$ cat src/rtl/alu_issue_queue.sv
// alu_issue_queue: in-order ALU issue FIFO with in-flight tracking and last-result forwarding
package p_alu;
    typedef struct packed {
        logic [3:0] op;
        logic       sub;
        logic       word;
    } s_control;
endpackage

module alu_issue_queue #(
    parameter int WIDTH        = 32,
    parameter int DEPTH        = 4,
    parameter int MAX_INFLIGHT = 2
) (
    input  logic                   clk,
    input  logic                   rst_n,
    input  logic                   flush,
    input  logic                   in_valid,
    output logic                   in_ready,
    input  p_alu::s_control        in_ctrl,
    input  logic [WIDTH-1:0]       in_a,
    input  logic [WIDTH-1:0]       in_b,
    input  logic                   in_fwd_a,
    input  logic                   in_fwd_b,
    output logic                   out_valid,
    input  logic                   out_ready,
    output p_alu::s_control        out_ctrl,
    output logic [WIDTH-1:0]       out_a,
    output logic [WIDTH-1:0]       out_b,
    input  logic                   res_valid,
    input  logic [WIDTH-1:0]       res_data,
    output logic [$clog2(DEPTH):0] count,
    output logic                   err
);
    localparam int AW = $clog2(DEPTH);
    localparam int CW = AW + 1;
    localparam int PW = $clog2(MAX_INFLIGHT + 1);
    localparam logic [CW-1:0] FULL = CW'(DEPTH);
    localparam logic [PW-1:0] PMAX = PW'(MAX_INFLIGHT);

    typedef struct packed {
        p_alu::s_control  ctrl;
        logic [WIDTH-1:0] a;
        logic [WIDTH-1:0] b;
        logic             fwd_a;
        logic             fwd_b;
    } entry_t;

    entry_t           mem_q [DEPTH];
    entry_t           mem_d [DEPTH];
    logic [AW-1:0]    wr_ptr_q, wr_ptr_d, rd_ptr_q, rd_ptr_d;
    logic [CW-1:0]    count_q, count_d;
    logic [PW-1:0]    pending_q, pending_d;
    logic [WIDTH-1:0] last_res_q, last_res_d;
    logic             last_valid_q, last_valid_d, err_q, err_d;
    logic             push, pop, res_ok, head_fwd;
    entry_t           head;

    // A forwarding head may only issue once every older op has returned its result.
    always_comb begin
        head      = mem_q[rd_ptr_q];
        head_fwd  = head.fwd_a || head.fwd_b;
        in_ready  = count_q != FULL;
        out_valid = count_q != '0 && pending_q != PMAX &&
                    (!head_fwd || (pending_q == '0 && last_valid_q));
        out_ctrl  = head.ctrl;
        out_a     = head.fwd_a ? last_res_q : head.a;
        out_b     = head.fwd_b ? last_res_q : head.b;
        count     = count_q;
        err       = err_q;
        push      = in_valid && in_ready && !flush;
        pop       = out_valid && out_ready;
        res_ok    = res_valid && pending_q != '0;
    end

    // Flush only empties storage; in-flight accounting continues since issued ops still return.
    always_comb begin
        mem_d = mem_q;
        if (push)
            mem_d[wr_ptr_q] = '{ctrl: in_ctrl, a: in_a, b: in_b, fwd_a: in_fwd_a, fwd_b: in_fwd_b};
        wr_ptr_d     = flush ? '0 : wr_ptr_q + AW'(push);
        rd_ptr_d     = flush ? '0 : rd_ptr_q + AW'(pop);
        count_d      = flush ? '0 : count_q + CW'(push) - CW'(pop);
        pending_d    = pending_q + PW'(pop) - PW'(res_ok);
        last_res_d   = res_ok ? res_data : last_res_q;
        last_valid_d = last_valid_q || res_ok;
        err_d        = err_q || (res_valid && pending_q == '0 && !pop);
    end

    always_ff @(posedge clk or negedge rst_n) begin
        if (!rst_n) begin
            mem_q        <= '{default: '0};
            wr_ptr_q     <= '0;
            rd_ptr_q     <= '0;
            count_q      <= '0;
            pending_q    <= '0;
            last_res_q   <= '0;
            last_valid_q <= 1'b0;
            err_q        <= 1'b0;
        end else begin
            mem_q        <= mem_d;
            wr_ptr_q     <= wr_ptr_d;
            rd_ptr_q     <= rd_ptr_d;
            count_q      <= count_d;
            pending_q    <= pending_d;
            last_res_q   <= last_res_d;
            last_valid_q <= last_valid_d;
            err_q        <= err_d;
        end
    end
endmodule

$ cat config.mk
export PLATFORM = asap7
export DESIGN_NAME = alu_issue_queue
export DESIGN_NICKNAME = d
export VERILOG_FILES = /design/src/rtl/alu_issue_queue.sv
export SDC_FILE = /design/constraint.sdc
export NUM_CORES = 1
export LEC_CHECK = 0
export BUFFER_PORTS_ARGS = -buffer_cell BUFx2_ASAP7_75t_R
export CORE_MARGIN = 2
export CORE_UTILIZATION = 25
export CORNER = BC
export CTS_BUF_LIST = BUFx2_ASAP7_75t_R
export CTS_CLUSTER_DIAMETER = 50
export DETAILED_ROUTE_END_ITERATION = 10
export HOLD_SLACK_MARGIN = 8.0
export PLACE_DENSITY = 0.53
export REMOVE_ABC_BUFFERS = 1
export SETUP_SLACK_MARGIN = 30.0
export SYNTH_ARGS = -nofsm -noshare
export SYNTH_HDL_FRONTEND = slang
export SYNTH_SLANG_ARGS = --single-unit
$ cat constraint.sdc
# times in ps, capacitances in fF
create_clock -name clk -period 750 [get_ports clk]
set_clock_uncertainty 10 [all_clocks]
set_input_delay 225 -clock clk [delete_from_list [all_inputs] [get_ports clk]]
set_output_delay 225 -clock clk [all_outputs]
set_load 10 [all_outputs]
# Word level (Yosys, flattened, before mapping)
# Index checks and enable logic that the tools add are counted.
[totals] ff_bits=331 output_inout_bits=76
[op_classes] reduce_logical=20 mux=11 magnitude_cmp=3 n_eq_ne=2 bitwise_logic=2 add_sub_neg=6
[op_table] operator="$bwmux W288" count=1
[op_table] operator="$mux W72" count=3
[op_table] operator="$bmux W72 S2" count=1
[op_table] operator="$demux W72 S2" count=1
[op_table] operator="$mux W32" count=2
[op_table] operator="$logic_and A1 B1 Y1" count=10
[op_table] operator="$add A2 B1 Y2" count=3
[op_table] operator="$ge A3 B3 Y1 const B" count=2
[op_table] operator="$not A2 Y3" count=2
[op_table] operator="$logic_or A1 B1 Y1" count=4
[op_table] operator="$mux W2" count=2
[op_table] operator="$add A3 B1 Y3" count=1
[op_table] operator="$logic_not A1 Y1" count=3
[op_table] operator="$lt A3 B1 Y1 const B" count=1
[op_table] operator="$mux W3" count=1
[op_table] operator="$ne A3 B3 Y1 const B" count=1
[op_table] operator="$reduce_bool A3 Y1" count=1
[op_table] operator="$sub A3 B1 Y3" count=1
[op_table] operator="$logic_not A2 Y1" count=1
[op_table] operator="$ne A2 B2 Y1 const B" count=1
[op_table] operator="$reduce_bool A2 Y1" count=1
[op_table] operator="$sub A2 B1 Y2" count=1

# Logic depth before layout (Yosys ltp)
# Gate-level depths: netlist (run 1).
[logic_depth] word_depth=12 depth_mapped=11

# Least setup slack after synthesis (run 1)
# No wires, ideal clock.
[synth_timing] path_type="register -> output" startpoint="register rd_ptr_q[1]" endpoint="output port out_ctrl[1] in the netlist's numbering" arrival_ps=208.1 required_ps=515.0 n_path_buf=5 stages_incl_launch_ff=8 slack_ps=306.9 path_cell_list="DFFASRHQNx1 BUFx6f BUFx6f BUFx2 BUFx2 BUFx2 OA211x2 AO21x1"
[synth_rtl] element="start: declaration" line_no="51" text="logic [AW-1:0] wr_ptr_q, wr_ptr_d, rd_ptr_q, rd_ptr_d;"
[synth_rtl] element="start signal: assignment" line_no="103" text="rd_ptr_q <= rd_ptr_d;"
[synth_rtl] element="end: declaration" line_no="27" text="output p_alu::s_control out_ctrl,"

# Worst setup path after layout (run 1)
[layout_timing] startpoint="register rd_ptr_q[1]" endpoint="output port out_a[28]"
[layout_between] elab_chain_cells=5
[layout_lines] element="$not A2 Y3 (not written as such)" line_no="61" text="head = mem_q[rd_ptr_q];"
[layout_lines] element="$bmux W72 S2" line_no="61"
[layout_lines] element="$mux W72 (not written as such) (2 in series)" line_no="61"
[layout_lines] element="$mux W32" line_no="67" text="out_a = head.fwd_a ? last_res_q : head.a;"
[layout_lines] element="end: declaration" line_no="28" text="output logic [WIDTH-1:0] out_a,"
# No other way between the ends. The select of a mux whose other input is x is not followed.

==> key figures, run 1 <==
Power
  – Total power per unit cell area: 13900 mW/mm^2
  – IR Drop Worst-Case VDD: 4.25 mV
  – Leakage power summed over all cells: 0.135 uW

Finish
  – Final instance count without filler cells: 2476
  – Number of antenna diodes: 0
  – FILL cells: 4460
  – Leading cell types in the layout, fill and taps excluded: AO21x1_ASAP7_75t_R (454), DFFASRHQNx1_ASAP7_75t_R (331), TIEHIx1_ASAP7_75t_R (331), NOR2x1_ASAP7_75t_R (319), BUFx2_ASAP7_75t_R (281)
  – Number of nets in the final layout: 2260
  – Area grow syn2layout: 15.0%
  – Finished layout cell area: 283 sq um
  – Fraction of final layout cells sized beyond drive strength 1: 28.7%
  – Most common cell after layout, fill and taps aside: AO21x1_ASAP7_75t_R

Setup path
  – Startpoint of the worst-slack reg-to-reg timing path: count[1]
  – Cell with the largest stage delay on the worst path: OA211x2_ASAP7_75t_R
  – Type of the worst setup path: reg2out
  – Slack of the worst reg-to-reg path: 384 ps
  – Most frequent CP cell: OA211x2_ASAP7_75t_R
  – Startpoint type of the worst setup path: register
  – Critical-path cell list: BUFx6f -> NAND2x1 -> OA211x2 -> NOR2x1 -> OA211x2 -> AOI21x1 -> BUFx2
  – Delay of the slowest cell on the worst path: 72 ps
  – Required @ worst endpoint: 515 ps
  – Arrival time of data at the critical path endpoint: 436 ps
  – Maximum fanout along the worst path: 88
  – Endpoint of the most critical register-to-register path: mem_q[186]
  – Crit path capture type: output pin
  – Worst setup path startpoint: rd_ptr_q[1]
  – Worst R2R Path Depth: 6

Clocking
  – TritonCTS Buffers: 66
  – Maximum count of clock buffers along a single path: 3
  – Clock insertion delay at the later pin of the skew report: 80 ps
  – CTS tree: done
  – Hold-fix buffers at CTS: 0
  – Clock tree sinks: 331
  – Postcts setup bufs: 0
  – Root Driver: BUFx2_ASAP7_75t_R
  – Clock transition time at the flip-flop clock pins of the worst setup and hold paths: 17 ps
  – Deepest level of the CTS H-tree: 3
  – Cells resized by post-CTS repair: 0

Min path
  – Worst hold path depth: 1
  – Worst hold path startpoint: last_valid_q
  – Min-delay worst type: reg2reg
  – Endpoint of the worst hold-timing path: last_valid_q

Floorplan
  – Vertical die dimension: 35.4 um
  – Die outline area: 0.00125 sq mm
  – Number of primary I/O pins: 186
  – Core footprint: 971 sq um
  – Starting density of the core: 25.3%
  – Number of placement rows: 115
  – Die extent in x: 35.4 um

Logic synthesis
  – Portion of the post-synthesis area used by sequential elements: 51.0%
  – Post-synth top area share: 51.0%
  – Number of instances in the synthesized netlist: 1674
  – Syn. warnings: 1
  – Synthesized area divided by synthesized cell count: 0.147 sq um
  – Top post-synthesis cells by area: DFFASRHQNx1_ASAP7_75t_R (51%), AO21x1_ASAP7_75t_R (16%), NOR2x1_ASAP7_75t_R (11%), AND2x2_ASAP7_75t_R (4.9%), OA211x2_ASAP7_75t_R (3.6%)
  – Number of different library cells in the post-synthesis netlist: 27
  – Synth area leader: DFFASRHQNx1_ASAP7_75t_R
  – Syn Std Cell Area: 246 sq um
  – Synth Register Bits: 331

Route
  – Post-route DRC: 0
  – Detailed-router iteration count before antenna repair: 4
  – Routed wire per std cell: 2.63 um
  – Overall routed net length: 6500 um
  – DRC marker count from the first detailed-route iteration: 413
  – Via count: 17038
  – Post-detailed-route count of antenna-violating nets: 0
  – Vias per inst: 6.88

Placement
  – Placed Area: 275 sq um
  – Instance count after placement with tap cells included: 2369
  – Post-place setup slack: 173 ps
  – Gpl congestion: 0.540
  – Number of input and output port buffers inserted: 185
  – Post-DP HPWL: 4040 um

Run status
  – Outcome: finished, final reports clean

Timing
  – Share of the clock period used by the worst path after layout: 89.4%
  – Final max-slew violation count: 0
  – Achievable Freq: 1490 MHz
  – Post-Route Hold Slack: 27.9 ps
  – Headroom to the max-slew limit: 20.2%
  – Setup repair after global routing missed its margin: false
  – Total negative slack for setup checks: 0 ps
  – Final setup violation count: 0
  – Final Hold Fails: 0
  – Actual transition at the worst max-transition pin: 255 ps
  – Final worst path period need: 671 ps
  – Final WS setup: 79.2 ps

Run
  – Max Cap Violations: 0

GRT
  – Via count of the first global-routing pass: 16006
  – Global route overflow: 0
  – First-pass GRT wire length: 9660 um
  – Total global routing track utilization: 6.13%
  – Pin count of the biggest net entering global routing: 100
==> logic make-up (layout without fill, tap and decap cells) <==
logic type | count (synthesis) | count (layout) | synth area share (%)
compound gates | 614 | 614 | 23.7
simple gates | 559 | 559 | 19.9
flops | 331 | 331 | 51.0
buf+inv | 162 | 346 | 4.83
xor+xnor | 6 | 6 | 0.391
fa+ha+maj | 1 | 1 | 0.0830
other cells | 1 | 331 | 0.0178
==> power by group <==
part | leakage [uW] | internal, uW | switching (uW)
logic | 0.0907 | 961 | 1270
registers | 0.0401 | 1040 | 221
clock network | 0.00456 | 171 | 254
==> critical path: cells and delay by family (launching register included) <==
family / cells / cell delay, ps
AO/OA/AOI/OAI: 3 / 108
buffers and inverters: 2 / 59
flip-flops: 1 / 53
AND/OR/NAND/NOR: 2 / 87
==> synthesized netlist by cell type <==
| master | instances |
|---|---|
| AND2x2_ASAP7_75t_R | 137 |
| AND3x1_ASAP7_75t_R | 5 |
| AND3x2_ASAP7_75t_R | 2 |
| AO211x2_ASAP7_75t_R | 1 |
| AO21x1_ASAP7_75t_R | 454 |
| AO21x2_ASAP7_75t_R | 1 |
| AO32x1_ASAP7_75t_R | 1 |
| AOI21x1_ASAP7_75t_R | 67 |
| BUFx2_ASAP7_75t_R | 90 |
| BUFx3_ASAP7_75t_R | 40 |
| BUFx4f_ASAP7_75t_R | 1 |
| BUFx6f_ASAP7_75t_R | 3 |
| DFFASRHQNx1_ASAP7_75t_R | 331 |
| FAx1_ASAP7_75t_R | 1 |
| INVx1_ASAP7_75t_R | 26 |
| INVx2_ASAP7_75t_R | 2 |
| NAND2x1_ASAP7_75t_R | 21 |
| NOR2x1_ASAP7_75t_R | 319 |
| OA211x2_ASAP7_75t_R | 76 |
| OA21x2_ASAP7_75t_R | 10 |
| OAI21x1_ASAP7_75t_R | 4 |
| OR2x2_ASAP7_75t_R | 69 |
| OR3x1_ASAP7_75t_R | 4 |
| OR4x1_ASAP7_75t_R | 2 |
| TIEHIx1_ASAP7_75t_R | 1 |
| XNOR2x2_ASAP7_75t_R | 5 |
| XOR2x2_ASAP7_75t_R | 1 |
==> area by class of cell <==
class	count	area, sq um	share of cell area (%)
well taps	288	8.40	2.97
repair buffers	211	16.5	5.83
clock inverters	10	0.598	0.211
flip-flops and latches	331	125	44.4
multi-input cells	1180	109	38.5
inverters	28	1.28	0.454
clock buffers	97	7.07	2.50
tie cells	331	14.5	5.12
==> how the worst max path moves through the flow <==
| stage | to | slack (ps) |
|---|---|---|
| 3_3_place_gp | out_b[29] | 166 |
| 4_1_cts | out_a[4] | 73 |
| 5_1_grt | out_a[6] | 49 |
| 2_1_floorplan | out_a[0] | -376 |
| 6_report | out_a[28] | 79 |
| 3_5_place_dp | out_a[13] | 173 |
==> sequential cells by signal, summed over array words and instances, names as in the netlist <==
register / cells
rd_ptr_q: 2
wr_ptr_q: 2
err: 1
count: 3
pending_q: 2
last_valid_q: 1
mem_q: 288
last_res_q: 32
==> stage by stage <==
stage	total power [uW]	util [%]
final	3920	29.1
after CTS	3960	29.1
after global routing	4080	29.1
after floorplan	3140	-
after global placement	3520	28.3
after detailed placement	3530	28.3
==> per-layer routing <==
layer  GRT usage (%)  vias up  wire, um
M1                 -     6221         -
M2              14.1     9706      2610
M3              11.5      906      2970
M4              2.51      203       634
M5              2.09        2       285
M6                 0        0         0
M7                 0        -         0
Power figures use the tool's default switching activity.
==> run 2, diff against run 1 <==
--- a/config.mk
+++ b/config.mk
@@ -16,6 +16,7 @@
 export PLACE_DENSITY = 0.53
 export REMOVE_ABC_BUFFERS = 1
 export SETUP_SLACK_MARGIN = 30.0
+export SLEW_MARGIN = 25
 export SYNTH_ARGS = -nofsm -noshare
 export SYNTH_HDL_FRONTEND = slang
 export SYNTH_SLANG_ARGS = --single-unit
==> constraint.sdc (replaced) <==
# times in ps, capacitances in fF
create_clock -name clk -period 627 [get_ports clk]
set_clock_uncertainty 10 [all_clocks]
set_input_delay 188.1 -clock clk [delete_from_list [all_inputs] [get_ports clk]]
set_output_delay 188.1 -clock clk [all_outputs]
set_load 10 [all_outputs]
==> run 2 against run 1 <==
Sequential share of layout area down 0.36 points. Non-clock buffer count up 20. Worst hold slack about the same. Combinational power up 20%. Cell area up 0.81%. Worst setup slack worse by 71 ps. Critical path depth unchanged. Critical path type unchanged. Largest cell class unchanged. Largest power group unchanged.
==> key figures, run 2 (synthesized netlist as in run 1, its figures left out) <==
Run status
  – Outcome: finished, final reports clean (unchanged)

Floorplan
  – Number of primary I/O pins: 186 (unchanged)
  – Die outline area: 0.00125 sq mm (unchanged)
  – Vertical die dimension: 35.4 um (unchanged)
  – Die extent in x: 35.4 um (unchanged)
  – Core footprint: 971 sq um (unchanged)
  – Starting density of the core: 25.3% (unchanged)
  – Number of placement rows: 115 (unchanged)

Finish
  – Number of nets in the final layout: 2280 (was 2260)
  – Number of antenna diodes: 0 (unchanged)
  – Fraction of final layout cells sized beyond drive strength 1: 29.7% (was 28.7%)
  – Leading cell types in the layout, fill and taps excluded: AO21x1_ASAP7_75t_R (454), DFFASRHQNx1_ASAP7_75t_R (331), TIEHIx1_ASAP7_75t_R (331), NOR2x1_ASAP7_75t_R (318), BUFx2_ASAP7_75t_R (283) (was AO21x1_ASAP7_75t_R (454), DFFASRHQNx1_ASAP7_75t_R (331), TIEHIx1_ASAP7_75t_R (331), NOR2x1_ASAP7_75t_R (319), BUFx2_ASAP7_75t_R (281))
  – Fin util: 29.4% (was 29.1%)
  – Largest reg by FF count: mem_q (unchanged)
  – Most common cell after layout, fill and taps aside: AO21x1_ASAP7_75t_R (unchanged)
  – Area grow syn2layout: 15.9% (was 15.0%)
  – Flip-flop count of the largest register, all copies and words added: 288 (unchanged)

Timing
  – Total negative slack for setup checks: 0 ps (unchanged)
  – Final worst path period need: 619 ps
  – Final max-slew violation count: 0 (unchanged)
  – Actual transition at the worst max-transition pin: 278 ps (was 255 ps)
  – Final Hold Fails: 0 (unchanged)
  – Share of the clock period used by the worst path after layout: 98.8%
  – Achievable Freq: 1620 MHz
  – Headroom to the max-slew limit: 13.1% (was 20.2%)
  – Setup repair after global routing missed its margin: false (unchanged)
  – Final setup violation count: 0 (unchanged)

Placement
  – Gpl congestion: 0.545 (was 0.540)
  – Number of input and output port buffers inserted: 185 (unchanged)
  – Post-DP HPWL: 4280 um (was 4040 um)

Setup path
  – Critical-path cell list: BUFx8 -> AND2x2 -> AO21x1 -> OR2x2 -> OA211x2 -> AOI21x1 -> BUFx2 (was BUFx6f -> NAND2x1 -> OA211x2 -> NOR2x1 -> OA211x2 -> AOI21x1 -> BUFx2)
  – Worst R2R Path Depth: 6 (unchanged)
  – Cell with the largest stage delay on the worst path: DFFASRHQNx1_ASAP7_75t_R (was OA211x2_ASAP7_75t_R)
  – Arrival time of data at the critical path endpoint: 421 ps (was 436 ps)
  – Type of the worst setup path: reg2out (unchanged)
  – Maximum fanout along the worst path: 130 (was 88)
  – Delay of the slowest cell on the worst path: 65 ps (was 72 ps)
  – Startpoint type of the worst setup path: register (unchanged)
  – Crit path capture type: output pin (unchanged)
  – Required @ worst endpoint: 429 ps (was 515 ps)

Clocking
  – Hold-fix buffers at CTS: 0 (unchanged)
  – Root Driver: BUFx2_ASAP7_75t_R (unchanged)
  – Deepest level of the CTS H-tree: 3 (unchanged)
  – CTS tree: done (unchanged)
  – Clock transition time at the flip-flop clock pins of the worst setup and hold paths: 17 ps (about the same)
  – Clock tree sinks: 331 (unchanged)
  – Maximum count of clock buffers along a single path: 3 (unchanged)
  – Clock insertion delay at the later pin of the skew report: 80 ps (about the same)
  – TritonCTS Buffers: 66 (unchanged)

GRT
  – Via count of the first global-routing pass: 16107 (was 16006)
  – Total global routing track utilization: 6.35% (was 6.13%)
  – Global route overflow: 0 (unchanged)
  – First-pass GRT wire length: 9990 um (was 9660 um)
  – Pin count of the biggest net entering global routing: 131 (was 100)

Power
  – Switch share: 44.8% (was 44.6%)
  – Total power per unit cell area: 16600 mW/mm^2 (was 13900 mW/mm^2)
  – Internal power consumption: 2610 uW (was 2170 uW)
  – Sequential power share: 32.0% (was 32.2%)
  – Net switching power: 2120 uW (was 1750 uW)
  – IR Drop Worst-Case VDD: 5.93 mV (was 4.25 mV)
  – Leakage power summed over all cells: 0.137 uW (was 0.135 uW)
  – Power share of the clock group: 11.2% (was 10.8%)
  – Combinational fraction of design power: 56.8% (was 57.0%)

Route
  – Detailed-router iteration count before antenna repair: 3 (was 4)
  – Via count: 17340 (was 17038)
  – Vias per inst: 6.92 (was 6.88)
  – Post-detailed-route count of antenna-violating nets: 0 (unchanged)
  – Routed wire per std cell: 2.66 um (was 2.63 um)
  – DRC marker count from the first detailed-route iteration: 365 (was 413)
  – Overall routed net length: 6680 um (was 6500 um)
  – Post-route DRC: 0 (unchanged)

Min path
  – Min-delay worst type: reg2reg (unchanged)
  – Worst hold path depth: 1 (unchanged)

Run
  – Max Cap Violations: 0 (unchanged)
## run 2: changes by cell type in the layout (fill, tap and decap cells not counted)
| cell | before | now |
|---|---|---|
| BUFx2_ASAP7_75t_R | 281 | 283 |
| NOR2x2_ASAP7_75t_R | 0 | 1 |
| NOR2x1_ASAP7_75t_R | 319 | 318 |
| OR2x4_ASAP7_75t_R | 0 | 1 |
| OR2x2_ASAP7_75t_R | 69 | 68 |
| INVx2_ASAP7_75t_R | 11 | 20 |
| BUFx6f_ASAP7_75t_R | 12 | 7 |
| BUFx3_ASAP7_75t_R | 15 | 39 |
| BUFx8_ASAP7_75t_R | 0 | 1 |
## run 2: metrics by stage
step	instances	instance area, sq um	setup WS, ps	hold slack, ps	total power (uW)
floorplan	1870	250	-462	25.6	3760
global placement	2382	276	130	27.7	4220
detailed placement	2382	276	124	27.7	4230
CTS	2500	284	31.6	28.0	4770
global route	2507	285	30.8	28.7	4910
finish	2507	285	7.82	27.8	4730
## run 2: routing by layer
metal  track usage [%]  wire length, um  up-vias  share of wire (%)
M2                14.8             2690     9939                 40
M1                   -                -     6272                  -
M4                2.41              639      205                9.6
M5                2.00              268        4                4.0
M7                   0                0        -                  0
M6                   0                0        0                  0
M3                12.0             3080      920                 46
## run 2: worst paths after layout
path | startpoint | endpoint | slack [ps]
max | rd_ptr_q[1] | out_a[6] | 8
min | last_valid_q | last_valid_q | 28
max reg2reg | count[1] | mem_q[62] | 279
min reg2reg | last_valid_q | last_valid_q | 28
max in group asynchronous | rst_n | mem_q[50] | 367
min in group asynchronous | rst_n | last_res_q[15] | 105
## run 2: repair_timing
| item | in CTS | in global routing |
|---|---|---|
| gates cloned | 0 | 0 |
| setup buffers | 0 | 7 |
| gates resized for setup | 1 | 2 |
| endpoints found under the hold margin | 0 | 0 |
| endpoints found under the setup margin | 8 | 54 |
## run 2: layout make-up
class | instances | area (sq um)
tap | 288 | 8.40
timing repair buffer | 231 | 18.0
fill | 4497 | 686
multi-input combinational | 1180 | 109
sequential | 331 | 125
clock inverter | 19 | 1.12
inverter | 28 | 1.28
clock buffer | 99 | 7.22
tie | 331 | 14.5
## run 2: power groups by stage
stage / Sequential, uW / Combinational, uW / Clock (uW)
2_1_floorplan: 1530 / 2230 / 0
5_1_grt: 1530 / 2800 / 581
4_1_cts: 1520 / 2700 / 546
6_report: 1510 / 2680 / 530
3_5_place_dp: 1540 / 2700 / 0
3_3_place_gp: 1530 / 2690 / 0
## run 2: worst max-delay path, delay by kind of cell, from the launching register on
family	cells	cell delay (ps)
compound gates	3	53
flops	1	65
simple gates	2	64
buf+inv	2	72
==> run 3, diff against run 2 <==
--- a/config.mk
+++ b/config.mk
@@ -13,7 +13,6 @@
 export CTS_CLUSTER_DIAMETER = 50
 export DETAILED_ROUTE_END_ITERATION = 10
 export HOLD_SLACK_MARGIN = 8.0
-export PLACE_DENSITY = 0.53
 export REMOVE_ABC_BUFFERS = 1
 export SETUP_SLACK_MARGIN = 30.0
 export SLEW_MARGIN = 25
==> run 3 against run 2 <==
Combinational power barely moved. Utilization down 0.13 points. Cell area decreased by 0.46%. Total power decreased by 0.95%. Via count decreased by 1.0%. Worst hold slack worse by 0.23 ps. Register-to-register slack better by 7 ps.
==> key figures, run 3 (synthesized netlist as in run 1, its figures left out) <==
Min path
  – Min-delay worst type: reg2reg (unchanged)

GRT
  – Global route overflow: 0 (unchanged)
  – Via count of the first global-routing pass: 16208 (was 16107)
  – M4 track demand over resource in global routing: 2.29% (was 2.41%)
  – M3 Use GR: 12.4% (was 12.0%)
  – GRT Max-Usage Layer: M2 (unchanged)
  – Total global routing track utilization: 6.15% (was 6.35%)
  – First-pass GRT wire length: 9740 um (was 9990 um)
  – M2 usage in global routing: 13.2% (was 14.8%)
  – Pin count of the biggest net entering global routing: 77 (was 131)

Setup path
  – Maximum fanout along the worst path: 57 (was 130)
  – Startpoint type of the worst setup path: register (unchanged)
  – Required @ worst endpoint: 429 ps (about the same)
  – Type of the worst setup path: reg2out (unchanged)
  – Arrival time of data at the critical path endpoint: 378 ps (was 421 ps)
  – Crit path capture type: output pin (unchanged)

Run
  – Max Cap Violations: 0 (unchanged)

Placement
  – Number of input and output port buffers inserted: 185 (unchanged)
  – Gpl congestion: 0.543 (was 0.545)
  – Placed Area: 276 sq um (about the same)
  – Post-DP HPWL: 4190 um (was 4280 um)
  – Instance count after placement with tap cells included: 2375 (was 2382)

Finish
  – Area grow syn2layout: 15.4% (was 15.9%)
  – Largest reg by FF count: mem_q (unchanged)
  – Fraction of final layout cells sized beyond drive strength 1: 28.9% (was 29.7%)
  – Most common cell after layout, fill and taps aside: AO21x1_ASAP7_75t_R (unchanged)
  – Flip-flop count of the largest register, all copies and words added: 288 (unchanged)
  – Leading cell types in the layout, fill and taps excluded: AO21x1_ASAP7_75t_R (454), DFFASRHQNx1_ASAP7_75t_R (331), TIEHIx1_ASAP7_75t_R (331), NOR2x1_ASAP7_75t_R (318), BUFx2_ASAP7_75t_R (273) (was AO21x1_ASAP7_75t_R (454), DFFASRHQNx1_ASAP7_75t_R (331), TIEHIx1_ASAP7_75t_R (331), NOR2x1_ASAP7_75t_R (318), BUFx2_ASAP7_75t_R (283))
  – Number of antenna diodes: 0 (unchanged)
  – Final instance count without filler cells: 2481 (was 2507)
  – Finished layout cell area: 284 sq um (was 285 sq um)
  – Number of nets in the final layout: 2263 (was 2280)

Clocking
  – TritonCTS Buffers: 60 (was 66)
  – Deepest level of the CTS H-tree: 2 (was 3)
  – Clock tree sinks: 331 (unchanged)
  – Maximum count of clock buffers along a single path: 3 (unchanged)
  – Clock transition time at the flip-flop clock pins of the worst setup and hold paths: 18 ps (was 17 ps)
  – CTS tree: done (unchanged)
  – Root Driver: BUFx2_ASAP7_75t_R (unchanged)
  – Clock insertion delay at the later pin of the skew report: 86 ps (was 80 ps)
  – Hold-fix buffers at CTS: 0 (unchanged)

Route
  – Detailed-router iteration count before antenna repair: 4 (was 3)
  – Routed wire per std cell: 2.64 um (was 2.66 um)
  – Overall routed net length: 6550 um (was 6680 um)
  – Via count: 17167 (was 17340)
  – Vias per inst: 6.92 (about the same)
  – Post-detailed-route count of antenna-violating nets: 0 (unchanged)
  – DRC marker count from the first detailed-route iteration: 449 (was 365)
  – Post-route DRC: 0 (unchanged)

Run status
  – Outcome: finished, final reports clean (unchanged)

Timing
  – Final max-slew violation count: 0 (unchanged)
  – Headroom to the max-slew limit: 29.3% (was 13.1%)
  – Setup repair after global routing missed its margin: false (unchanged)
  – Actual transition at the worst max-transition pin: 226 ps (was 278 ps)
  – Final Hold Fails: 0 (unchanged)
  – Post-Route Hold Slack: 27.6 ps (was 27.8 ps)
  – Share of the clock period used by the worst path after layout: 91.8% (was 98.8%)
  – Achievable Freq: 1740 MHz (was 1620 MHz)
  – Final worst path period need: 576 ps (was 619 ps)
  – Final setup violation count: 0 (unchanged)

Floorplan
  – Starting density of the core: 25.3% (unchanged)
  – Vertical die dimension: 35.4 um (unchanged)
  – Core footprint: 971 sq um (unchanged)
  – Number of placement rows: 115 (unchanged)
  – Die extent in x: 35.4 um (unchanged)
  – Number of primary I/O pins: 186 (unchanged)
  – Die outline area: 0.00125 sq mm (unchanged)

Power
  – Total power per unit cell area: 16500 mW/mm^2 (was 16600 mW/mm^2)
  – IR Drop Worst-Case VDD: 5.51 mV (was 5.93 mV)
  – Leakage power summed over all cells: 0.137 uW (about the same)
[run 3: worst max-delay path, stage by stage, from the launching register on]
cell	delay, ps
DFFASRHQNx1_ASAP7_75t_R	53
BUFx3_ASAP7_75t_R	30
AND2x2_ASAP7_75t_R	43
AO21x1_ASAP7_75t_R	16
OR2x2_ASAP7_75t_R	18
OA211x2_ASAP7_75t_R	27
AOI21x1_ASAP7_75t_R	10
BUFx2_ASAP7_75t_R	30
[run 3: final cells by class]
class                           count  area (sq um)
Fill cell                        4374           687
Sequential cell                   331           125
Multi-Input combinational cell   1180           109
Timing Repair Buffer              220          17.7
Tie cell                          331          14.5
Tap cell                          288          8.40
Clock buffer                       89          6.49
Inverter                           28          1.28
Clock inverter                     14         0.875
[run 3: through the flow]
stage	worst slack (ps)	setup TNS (ps)	power [uW]	utilization (%)
6_report	51.4	0	4680	29.2
5_1_grt	32.7	0	4860	29.2
4_1_cts	31.0	0	4720	29.2
3_5_place_dp	126	0	4220	28.4
3_3_place_gp	127	0	4210	28.4
2_1_floorplan	-462	-35364	3760	-
[run 3: where the power goes]
group	internal [uW]	switching, uW
logic	1140	1530
clock network	192	304
registers	1240	268
total	2580	2100
[run 3: what timing repair did]
action | CTS | global route
setup buffers | 0 | 2
gates cloned | 0 | 0
resized for setup | 2 | 7
setup endpoints to repair | 28 | 58
pin swaps | 0 | 1
hold endpoints to repair | 0 | 0
[run 3: per-layer routing]
| metal | vias up | wire [um] |
|---|---|---|
| M1 | 6229 | - |
| M2 | 9751 | 2400 |
| M3 | 973 | 3160 |
| M4 | 212 | 645 |
| M5 | 2 | 339 |
| M6 | 0 | 0 |
| M7 | - | 0 |
[run 3: path summary, 6_finish.rpt]
path | from | end | depth (start not counted) | slack [ps]
hold reg to reg | last_valid_q | last_valid_q | 1 | 28
setup / recovery | rd_ptr_q[1] | out_a[31] | 7 | 51
setup reg to reg | rd_ptr_q[0] | count[2] | 10 | 287
hold / removal | last_valid_q | last_valid_q | 1 | 28
min in group asynchronous | rst_n | last_res_q[31] | 1 | 94
max in group asynchronous | rst_n | mem_q[185] | 2 | 397
